[src/rtl/uart_tx_fifo.sv]
// Byte FIFO feeding a UART transmitter through a start/active/done handshake.
// Latency: a write into an empty idle FIFO in cycle N gives o_tx_dv in cycle N+2.
// Backpressure: writes while full are dropped; optional drop counter under UART_TX_FIFO_OVF_CNT_EN.
module uart_tx_fifo #(
    parameter int DEPTH_LOG2 = 4
) (
    input  logic                  clk,
    input  logic                  rst,
    input  logic                  i_wr_en,
    input  logic [7:0]            i_wr_byte,
    output logic                  o_full,
    output logic                  o_empty,
    output logic [DEPTH_LOG2:0]   o_count,
    output logic                  o_tx_dv,
    output logic [7:0]            o_tx_byte,
    input  logic                  i_tx_active,
    input  logic                  i_tx_done,
    output logic                  o_busy,
    output logic                  o_tx_err
`ifdef UART_TX_FIFO_OVF_CNT_EN
    ,
    output logic [7:0]            o_ovf_cnt
`endif
);

    localparam int DEPTH = 1 << DEPTH_LOG2;
    localparam logic [DEPTH_LOG2:0]   CNT_FULL = (DEPTH_LOG2 + 1)'(DEPTH);
    localparam logic [DEPTH_LOG2:0]   CNT_ONE  = {{DEPTH_LOG2{1'b0}}, 1'b1};
    localparam logic [DEPTH_LOG2-1:0] PTR_ONE  = {{(DEPTH_LOG2 - 1){1'b0}}, 1'b1};

    typedef enum logic [2:0] {
        IDLE,
        START,
        WAIT_ACT,
        WAIT_DONE,
        GAP
    } state_t;

    state_t                 state;
    logic [1:0]             tmo_cnt;
    logic [7:0]             mem [DEPTH];
    logic [DEPTH_LOG2-1:0]  wr_ptr;
    logic [DEPTH_LOG2-1:0]  rd_ptr;
    logic                   wr_acc;
    logic                   pop;
    logic [DEPTH_LOG2:0]    cnt_nxt;

    // Accept/pop decisions use only registered flags, so a pop never frees room for a same-cycle write.
    always_comb begin
        wr_acc  = i_wr_en && !o_full;
        pop     = (state == IDLE) && !o_empty;
        cnt_nxt = o_count;
        case ({wr_acc, pop})
            2'b10:   cnt_nxt = o_count + CNT_ONE;
            2'b01:   cnt_nxt = o_count - CNT_ONE;
            default: cnt_nxt = o_count;
        endcase
    end

    // Byte storage; contents need no reset because count gates every read.
    always_ff @(posedge clk) begin
        if (!rst && wr_acc) begin
            mem[wr_ptr] <= i_wr_byte;
        end
    end

    // Pointers, count and the registered full/empty flags derived from the next count.
    always_ff @(posedge clk) begin
        if (rst) begin
            wr_ptr  <= '0;
            rd_ptr  <= '0;
            o_count <= '0;
            o_empty <= 1'b1;
            o_full  <= 1'b0;
        end else begin
            if (wr_acc) begin
                wr_ptr <= wr_ptr + PTR_ONE;
            end
            if (pop) begin
                rd_ptr <= rd_ptr + PTR_ONE;
            end
            o_count <= cnt_nxt;
            o_empty <= (cnt_nxt == '0);
            o_full  <= (cnt_nxt == CNT_FULL);
        end
    end

    // Transmit handshake FSM; all outputs registered, o_tx_byte held between pops.
    always_ff @(posedge clk) begin
        if (rst) begin
            state     <= IDLE;
            tmo_cnt   <= 2'd0;
            o_tx_dv   <= 1'b0;
            o_tx_byte <= 8'h00;
            o_tx_err  <= 1'b0;
            o_busy    <= 1'b0;
        end else begin
            o_tx_dv  <= 1'b0;
            o_tx_err <= 1'b0;
            case (state)
                IDLE: begin
                    if (pop) begin
                        o_tx_byte <= mem[rd_ptr];
                        o_tx_dv   <= 1'b1;
                        o_busy    <= 1'b1;
                        state     <= START;
                    end
                end
                START: begin
                    tmo_cnt <= 2'd0;
                    state   <= WAIT_ACT;
                end
                WAIT_ACT: begin
                    if (i_tx_active) begin
                        state <= WAIT_DONE;
                    end else if (i_tx_done) begin
                        state <= GAP;
                    end else if (tmo_cnt == 2'd3) begin
                        // Transmitter never started: flag it and drop the byte.
                        o_tx_err <= 1'b1;
                        o_busy   <= 1'b0;
                        state    <= IDLE;
                    end else begin
                        tmo_cnt <= tmo_cnt + 2'd1;
                    end
                end
                WAIT_DONE: begin
                    if (i_tx_done) begin
                        state <= GAP;
                    end
                end
                GAP: begin
                    o_busy <= 1'b0;
                    state  <= IDLE;
                end
                default: begin
                    o_busy <= 1'b0;
                    state  <= IDLE;
                end
            endcase
        end
    end

`ifdef UART_TX_FIFO_OVF_CNT_EN
    // Saturating count of writes dropped because the FIFO was full.
    always_ff @(posedge clk) begin
        if (rst) begin
            o_ovf_cnt <= 8'h00;
        end else if (i_wr_en && o_full && (o_ovf_cnt != 8'hFF)) begin
            o_ovf_cnt <= o_ovf_cnt + 8'h01;
        end
    end
`endif

endmodule

[config.mk]
export PLATFORM = asap7
export DESIGN_NAME = uart_tx_fifo
export DESIGN_NICKNAME = d
export VERILOG_FILES = /design/src/rtl/uart_tx_fifo.sv
export SDC_FILE = /design/constraint.sdc
export NUM_CORES = 1
export LEC_CHECK = 0
export BUFFER_PORTS_ARGS = -buffer_cell BUFx2_ASAP7_75t_R
export CORE_MARGIN = 1
export CORE_UTILIZATION = 55
export CORNER = WC
export DETAILED_ROUTE_END_ITERATION = 10
export PLACE_DENSITY_LB_ADDON = 0.08
export SLEW_MARGIN = 10
export SYNTH_ARGS = -nofsm -noshare
export SYNTH_HDL_FRONTEND = slang
export SYNTH_SLANG_ARGS = --single-unit
[constraint.sdc]
# times in ps, capacitances in fF
create_clock -name clk -period 650 [get_ports clk]
set_clock_uncertainty 10 [all_clocks]
set_input_delay 130 -clock clk [delete_from_list [all_inputs] [get_ports clk]]
set_output_delay 130 -clock clk [all_outputs]
set_load 1 [all_outputs]
==> results of run 1 <==
[power by group]
group / leakage (nW) / internal [W] / total [W] / switching, W
Combinational: 742 / 0.000135 / 0.000240 / 0.000104
Clock: 124 / 0.000142 / 0.000233 / 0.0000905
Sequential: 508 / 0.000302 / 0.000337 / 0.0000343
Total: 1370 / 0.000580 / 0.000810 / 0.000229
[cells in the final DEF, fill, tap and decap left out]
cell type / synthesis / layout
INVx5: 0 / 5
AO31x2: 1 / 1
OA33x2: 16 / 16
XNOR2x2: 8 / 8
AND4x1: 3 / 3
XOR2x2: 1 / 1
AND3x1: 15 / 15
OR3x1: 11 / 11
OR2x2: 8 / 8
OA21x2: 79 / 79
NAND3x1: 1 / 1
BUFx24: 0 / 3
DFFHQNx1: 159 / 158
OR5x1: 4 / 4
OR4x1: 4 / 4
BUFx6f: 10 / 2
FAx1: 1 / 1
AOI21x1: 3 / 3
OA211x2: 74 / 74
AO221x1: 1 / 1
OAI21x1: 4 / 4
DFFHQNx3: 0 / 1
BUFx4f: 3 / 3
NOR3x1: 1 / 1
BUFx2: 42 / 35
BUFx10: 0 / 18
BUFx4: 0 / 1
NOR2x1: 62 / 62
AND5x1: 3 / 3
NAND2x1: 151 / 151
AO21x1: 67 / 67
NOR3x2: 1 / 1
BUFx5: 0 / 1
INVx1: 97 / 97
AND2x2: 9 / 9
INVx3: 0 / 2
BUFx3: 19 / 1
[registers in the layout, indices dropped and copies added, names as in the netlist, 2 cells and up]
signal     cells
mem          128
o_count        5
o_tx_byte      8
rd_ptr         4
state          3
tmo_cnt        2
wr_ptr         4
[Yosys cell counts, types with 11 or more instances]
master    instances
INVx1            97
OA211x2          74
BUFx2            42
AO21x1           67
OA33x2           16
OR3x1            11
BUFx3            19
DFFHQNx1        159
NAND2x1         151
AND3x1           15
OA21x2           79
NOR2x1           62
[worst reg2reg max path, stage by stage, from the launching register on]
cell and delay [ps]:
DFFHQNx3 159, BUFx5 98, NAND2x1 27, OA211x2 56, OA33x2 62, AO21x1 36, OA211x2 54
[metrics by stage]
stage / instance area, um2 / util
after floorplan: 110 / -
after global routing: 115 / 0.582
after CTS: 115 / 0.582
after detailed placement: 109 / 0.551
final: 115 / 0.582
after global placement: 109 / 0.551
[path summary, 6_finish.rpt]
check	from	end	slack [ps]	cells past startpoint
worst min-delay path	rst	o_count[2]	38	2
worst min register to register	o_count[1]	o_count[1]	85	1
worst max-delay path	rd_ptr[1]	o_tx_byte[1]	139	6
worst max register to register	rd_ptr[1]	o_tx_byte[1]	139	6
[metal layers]
metal	global-route usage	vias to the layer above	share of wire
M1	-	2814	-
M3	0.212	350	0.51
M6	0	0	0
M7	0	-	0
M2	0.224	3924	0.38
M5	0.0237	0	0.023
M4	0.0200	42	0.077
[area by class of cell]
cell class              count  share of cell area
well taps                 104              0.0264
clock buffers              25              0.0473
inverters                  97              0.0369
flip-flops and latches    159               0.403
repair buffers             39              0.0265
multi-input cells         528               0.454
clock inverters             7             0.00570
[kinds of logic after synthesis]
logic type                 after synthesis
DFF                                    159
adders and majority gates                1
and+or+nand+nor                        273
AOI/OAI and AO/OA                      245
xor gates and xnor gates                 9
buffers and inverters                  175
==> flow_metrics.tcl, run 1 <==
set metrics [dict create \
    yosysTopAreaCellShare 0.420 \
    power_density_mw_per_mm2 7040 \
    yosys_warnings 1 \
    grt_start_max_net_pins 37 \
    setup_viol 0 \
    slowest_delay_ps 159 \
    syn_avg_cell_area_um2 0.128 \
    track_usage 0.0991 \
    vias_per_cell 7.43 \
    antenna_cells 0 \
    coreArea_um2 198 \
    report.final.slew_viol_count 0 \
    hold_path_class "in -> reg" \
    crit_chain "BUFx5, NAND2x1, OA211x2, OA33x2, AO21x1, OA211x2" \
    seq_area_frac_synth 0.420 \
    htreeDepth 4 \
    status "finished, final reports clean" \
    worstSetupPathType "reg -> reg" \
    wirelength_m2_um 806 \
    antenna_left 0 \
    die-height_um 16.2 \
    finalSetupTns_ps 0 \
    tightest_slew_ps 239 \
    routedWlPerCell_um 2.18 \
    cts_buffers 17 \
    relSlewSlack 0.253 \
    rsz0062_at_grt "no" \
    num-nets-final 856 \
    synth_seq_cells 159 \
    yosys.area.top_type "DFFHQNx1" \
    m4_wirelength_um 162 \
    cp-end-kind "flip-flop" \
    synth_nets 876 \
    wl_m3_um 1080 \
    place_ws_ps 100 \
    synthTopCellsByArea "DFFHQNx1 (42%), NAND2x1 (12%), OA211x2 (7.8%)" \
    cts_num_sinks 159 \
    period_share 0.786 \
    regArea_um2 46.4 \
    gr-total-overflow 0 \
    post-cts-setup-buffers 0 \
    drcViolationCount 0 \
    rows 52 \
    synth_ff_type "DFFHQNx1" \
    p_total_w 0.000810 \
    drive_above_1_share 0.315 \
    clkTransAtPathRegs_ps 25 \
    cp.arrival_ps 616 \
    hold_slack_ps 37.7 \
    cp_max_fo 30 \
    synth_comb_area_leader "compound AO/OA/AOI/OAI gates" \
    multi_input_area_um2 52.3 \
    drt-total-wl_um 2090 \
    synth_compound_area_frac 0.236 \
    async_reset_ff_frac 0 \
    worst_slack_ps 139 \
    grt_pass1_vias 6551 \
    io_buffers 30 \
    finalHoldViolCount 0 \
    min_period_ps 511 \
    root_buffer "BUFx4" \
    io_pins 31 \
    hold_buffers 0 \
    worst-path-buf-inv 1 \
    worstPathRequired_ps 755 \
    critPathMostFrequentCell "OA211x2" \
    fp.dieW_um 16.2 \
    slowest_stage "DFFHQNx3" \
    cts-resized-gates 0 \
    syn_to_final_growth_pct 4.18 \
    yosys.cell_types.count 31 \
    p_leak_nw 1370 \
    synth-xor-area-share 0.0131 \
    cts_tree "built" \
    peakVddDrop_mv 2.35 \
    clockBufferDepth 2 \
    clkLatencyLatePin_ps 125 \
    critPathLaunchType "flip-flop" \
    gp_congestion 0.567 \
    synth_simple_gate_area_frac 0.222 \
    max_cap_violations 0 \
    max_freq_mhz 1960 \
    synthAdderAreaFrac 0.00185 \
    firstDrtPassIters 4 \
    num_vias 7130 \
    grt_pass1_wl_um 3300 \
    placed_cells 927 \
    hpwl_um 1400 \
    die-area_um2 262 \
    synthCells 862 \
    drtIter0Drc 139 \
    start_util 0.558 \
    stdcell_count 959 \
    fill_cells 1018 \
    path_delay_family "compound AO/OA/AOI/OAI gates" \
    syn_area_um2 110 \
]
(Power assumes the default switching activity.)
==> inputs of run 2 (changes only) <==
clock period = 420 ps   (was 650 ps; I/O delays follow)
==> run 2 against run 1 <==
The run now ends with negative setup slack unresolved. Hold slack got worse by 20 ps. Count of clock-buffer cells in the layout rose by 1. Sequential power rose by 53%. Die area did not move. Total power rose by 58%. Flip-flop and latch count did not move.
==> flow_metrics.tcl, run 2 (synthesis results as in run 1) <==
set metrics [dict create \
    status "complete, but fails checks" \
    violations "negative setup slack" \
    worst_slack_ps -28.0 \
    gr-total-overflow 0 \
    gp_congestion 0.562 \
    syn_to_final_growth_pct 12.9 \
    final_util 0.630 \
    rsz0062_at_grt "yes" \
    largest_reg_flops 128 \
    firstDrtPassIters 4 \
    vias_per_cell 7.28 \
    cts_num_sinks 159 \
    grt_start_max_net_pins 33 \
    drcViolationCount 0 \
    htreeDepth 4 \
    place_ws_ps -32.4 \
    root_buffer "BUFx4" \
    start_util 0.558 \
    fp.dieW_um 16.2 \
    m4_wirelength_um 170 \
    critPathLaunchType "flip-flop" \
    num-nets-final 922 \
    critPathMostFrequentCell "OA211x2" \
    max_freq_mhz 2230 \
    relSlewSlack 0.622 \
    top_regs "mem (128), o_tx_byte (8), o_count (5)" \
    clkTransAtPathRegs_ps 25 \
    top_register "mem" \
    die-height_um 16.2 \
    min_period_ps 448 \
    routedWlPerCell_um 2.09 \
    final_cell_mix "DFFHQNx1 (158), NAND2x1 (143), INVx1 (94)" \
    cts_buffers 17 \
    coreArea_um2 198 \
    slowest_delay_ps 113 \
    wl_m3_um 1090 \
    finalHoldViolCount 0 \
    drt-total-wl_um 2140 \
    cp.arrival_ps 552 \
    cts_tree "built" \
    hpwl_um 1350 \
    p_total_w 0.00128 \
    placed_cells 967 \
    cp-end-kind "flip-flop" \
    drive_above_1_share 0.378 \
    drtIter0Drc 170 \
    rows 52 \
    die-area_um2 262 \
    final_common_cell "DFFHQNx1" \
    report.final.slew_viol_count 0 \
    grt_pass1_vias 6859 \
    io_buffers 30 \
    crit_chain "BUFx6f, BUFx12f, NAND2x1, OA211x2, OA33x2, AO21x1, OA211x2" \
    peakVddDrop_mv 3.96 \
    clockBufferDepth 2 \
    slowest_stage "DFFHQNx3" \
    worstSetupPathType "reg -> reg" \
    p_leak_nw 1660 \
    finalSetupTns_ps -342 \
    stdcell_count 1024 \
    r2r-start "rd_ptr[1]" \
    num_vias 7451 \
    clkLatencyLatePin_ps 125 \
    antenna_cells 0 \
    wirelength_m2_um 853 \
    worstPathRequired_ps 524 \
    antenna_left 0 \
    track_usage 0.0987 \
    max_cap_violations 0 \
    setup_viol 34 \
    power_density_mw_per_mm2 10300 \
    period_share 1.07 \
    tightest_slew_ps 121 \
    hold_start "i_wr_byte[5]" \
    startpoint "rd_ptr[1]" \
    hold_path_class "in -> reg" \
    cp_max_fo 7 \
    fill_cells 1018 \
    grt_pass1_wl_um 3350 \
    io_pins 31 \
]
[run 2: changes by cell type in the layout (fill, tap and decap cells not counted), moves of 8 or more]
cell     change
NAND2x1      -8
BUFx3       +12
NAND2x2      +8
BUFx2       +22
BUFx6f      +21
BUFx12f     +13
[run 2: stage by stage]
step,hold WS (ps),cell area [um2]
floorplan,75.1,111
detailed placement,86.9,113
CTS,18.0,122
global placement,87.1,113
finish,17.9,125
global route,15.1,125
[run 2: final timing paths]
kind / end / slack [ps] / cells after the start
hold / removal: mem[4][5] / 18 / 2
hold reg to reg: mem[2][1] / 88 / 2
setup reg to reg: o_tx_byte[5] / -28 / 7
setup / recovery: o_tx_byte[5] / -28 / 7
[run 2: worst max-delay path: cells and delay by family (launching register included)]
| family | cells | cell delay [ps] |
|---|---|---|
| flip-flops | 1 | 113 |
| AO/OA/AOI/OAI | 4 | 220 |
| buffers and inverters | 2 | 81 |
| AND/OR/NAND/NOR | 1 | 12 |
[run 2: area by class of cell]
class	instances	area, um2	area share
tap	104	3.03	0.0243
timing repair buffer	104	12.0	0.0959
clock inverter	5	0.452	0.00363
inverter	97	4.32	0.0346
multi-input combinational	529	53.4	0.428
sequential	159	46.4	0.372
clock buffer	26	5.10	0.0409
[run 2: timing repair]
item,4_1_cts,5_1_grt
gates cloned,8,5
resized for setup,51,38
hold buffers,2,0
hold endpoints to repair,1,0
endpoints found under the setup margin,28,61
setup buffers,5,6
pin swaps,8,9
[run 2: routing by layer]
| layer | share of wire | up-vias | GRT usage |
|---|---|---|---|
| M4 | 0.079 | 24 | 0.0241 |
| M5 | 0.013 | 0 | 0.0188 |
| M1 | - | 2945 | - |
| M2 | 0.40 | 4147 | 0.232 |
| M6 | 0 | 0 | 0 |
| M3 | 0.51 | 335 | 0.204 |
| M7 | 0 | - | 0 |
[run 2: where the power goes]
part / total (W) / switching (W) / internal (W)
Sequential: 0.000515 / 0.0000464 / 0.000468
Clock: 0.000333 / 0.000132 / 0.000201
Combinational: 0.000433 / 0.000180 / 0.000252
Total: 0.00128 / 0.000358 / 0.000921
==> inputs of run 3 (changes only) <==
BUFFER_PORTS_ARGS = -buffer_cell BUFx4_ASAP7_75t_R   (was -buffer_cell BUFx2_ASAP7_75t_R)
PLACE_DENSITY = 0.74   (was default)
PLACE_DENSITY_LB_ADDON = default   (was 0.08)
clock period = 545 ps   (was 420 ps; I/O delays follow)
==> run 3 against run 2 <==
The run now ends clean. Hold slack worse by 1.6 ps. Clock power is 17% lower. Total power down 24%. Final area shrank 6.1%. Non-clock buffer count decreased by 50. Die area did not move. Utilization decreased by 3.8 points. Register-to-register slack better by 82 ps. Wire length shrank 4.9%. Global-route usage down 0.26 points. Fmax is 8.8% lower. Critical path type unchanged.
==> flow_metrics.tcl, run 3 (synthesis results as in run 1) <==
set metrics [dict create \
    root_buffer "BUFx4" \
    final_area_um2 117 \
    final_util 0.592 \
    wl_m3_um 1020 \
    cp_max_fo 32 \
    htreeDepth 4 \
    cts_tree "built" \
    syn_to_final_growth_pct 6.01 \
    p_comb_frac 0.307 \
    worst_slack_ps 53.9 \
    critPathLaunchType "flip-flop" \
    io_pins 31 \
    place_ws_ps 51.2 \
    cts-resized-gates 0 \
    drtIter0Drc 231 \
    cts_num_sinks 159 \
    drt-total-wl_um 2040 \
    tightest_slew_ps 241 \
    worstSetupPathType "reg -> reg" \
    cts_buffers 17 \
    final_common_cell "DFFHQNx1" \
    antenna_left 0 \
    grt_pass1_vias 6538 \
    coreArea_um2 198 \
    hold_buffers 0 \
    internal_power_w 0.000706 \
    top_regs "mem (128), o_tx_byte (8), o_count (5)" \
    grt_start_max_net_pins 38 \
    num-nets-final 871 \
    grt_pass1_wl_um 3250 \
    firstDrtPassIters 3 \
    max_cap_violations 0 \
    num_vias 7148 \
    die-height_um 16.2 \
    power_density_mw_per_mm2 8320 \
    routedWlPerCell_um 2.09 \
    start_util 0.558 \
    largest_reg_flops 128 \
    drcViolationCount 0 \
    wirelength_m2_um 822 \
    io_buffers 30 \
    slowest_delay_ps 160 \
    grt-busiest-layer "M2" \
    max_freq_mhz 2040 \
    status "finished, final reports clean" \
    crit_chain "BUFx6f, OA211x2, OA33x2, AO21x1, OA211x2" \
    cp-end-kind "flip-flop" \
    die-area_um2 262 \
    finalHoldViolCount 0 \
    cp.arrival_ps 595 \
    rows 52 \
    report.final.slew_viol_count 0 \
    peakVddDrop_mv 2.87 \
    use_m2 0.225 \
    setup_viol 0 \
    vias_per_cell 7.34 \
    grtUsagem3 0.195 \
    fp.dieW_um 16.2 \
    antenna_cells 0 \
    period_share 0.901 \
    p_leak_nw 1440 \
    gr-total-overflow 0 \
    clkTransAtPathRegs_ps 24 \
    m4_usage 0.0232 \
    finalSetupTns_ps 0 \
    drive_above_1_share 0.326 \
    min_period_ps 491 \
    switching_share 0.273 \
    postPlaceCellArea_um2 111 \
    clockBufferDepth 2 \
    post-cts-setup-buffers 0 \
    p_switching_w 0.000266 \
    gp_congestion 0.589 \
    hpwl_um 1410 \
    m4_wirelength_um 157 \
    power_frac_clock 0.283 \
    power_frac_seq 0.410 \
    rsz0062_at_grt "no" \
    final_cell_mix "DFFHQNx1 (158), NAND2x1 (151), INVx1 (97)" \
    relSlewSlack 0.246 \
    worstPathRequired_ps 649 \
    top_register "mem" \
    slowest_stage "DFFHQNx3" \
    critPathMostFrequentCell "OA211x2" \
    hold_path_class "in -> reg" \
    track_usage 0.0961 \
    clkLatencyLatePin_ps 124 \
]
## run 3: cell type report
cell class / count / area [um2]
inverters: 97 / 4.24
flip-flops and latches: 159 / 46.4
clock inverters: 4 / 0.321
fillers: 996 / 80.8
well taps: 104 / 3.03
multi-input cells: 528 / 52.3
clock buffers: 28 / 5.74
repair buffers: 54 / 5.09
## run 3: path summary, 6_finish.rpt
check	startpoint	endpoint	slack (ps)	depth (start not counted)
max	rd_ptr[1]	o_tx_byte[1]	54	5
min	rst	o_count[2]	16	2
min reg2reg	o_count[1]	o_count[1]	81	1
max reg2reg	rd_ptr[1]	o_tx_byte[1]	54	5
## run 3: critical path, delay by kind of cell (launching register included)
kind / cells / cell delay (ps)
flip-flops: 1 / 160
buffers and inverters: 1 / 70
AO/OA/AOI/OAI: 4 / 221
## run 3: through the flow
stage | cells | power, W | hold WS (ps)
detailed placement | 942 | 0.000706 | 80.4
global route | 974 | 0.00100 | 8.06
finish | 974 | 0.000974 | 16.3
global placement | 942 | 0.000702 | 78.6
CTS | 974 | 0.000975 | 10.4
floorplan | 862 | 0.000677 | 75.1
## run 3: per-layer routing
layer	vias up	share of wire
M6	0	0
M4	41	0.077
M2	3945	0.40
M3	319	0.50
M1	2843	-
M7	-	0
M5	0	0.019
## run 3: power groups by stage
stage / Combinational [W] / Sequential (W) / Clock, W
floorplan: 0.000274 / 0.000403 / 0
global placement: 0.000295 / 0.000408 / 0
detailed placement: 0.000298 / 0.000408 / 0
CTS: 0.000300 / 0.000399 / 0.000277
global route: 0.000314 / 0.000402 / 0.000286
finish: 0.000299 / 0.000399 / 0.000276
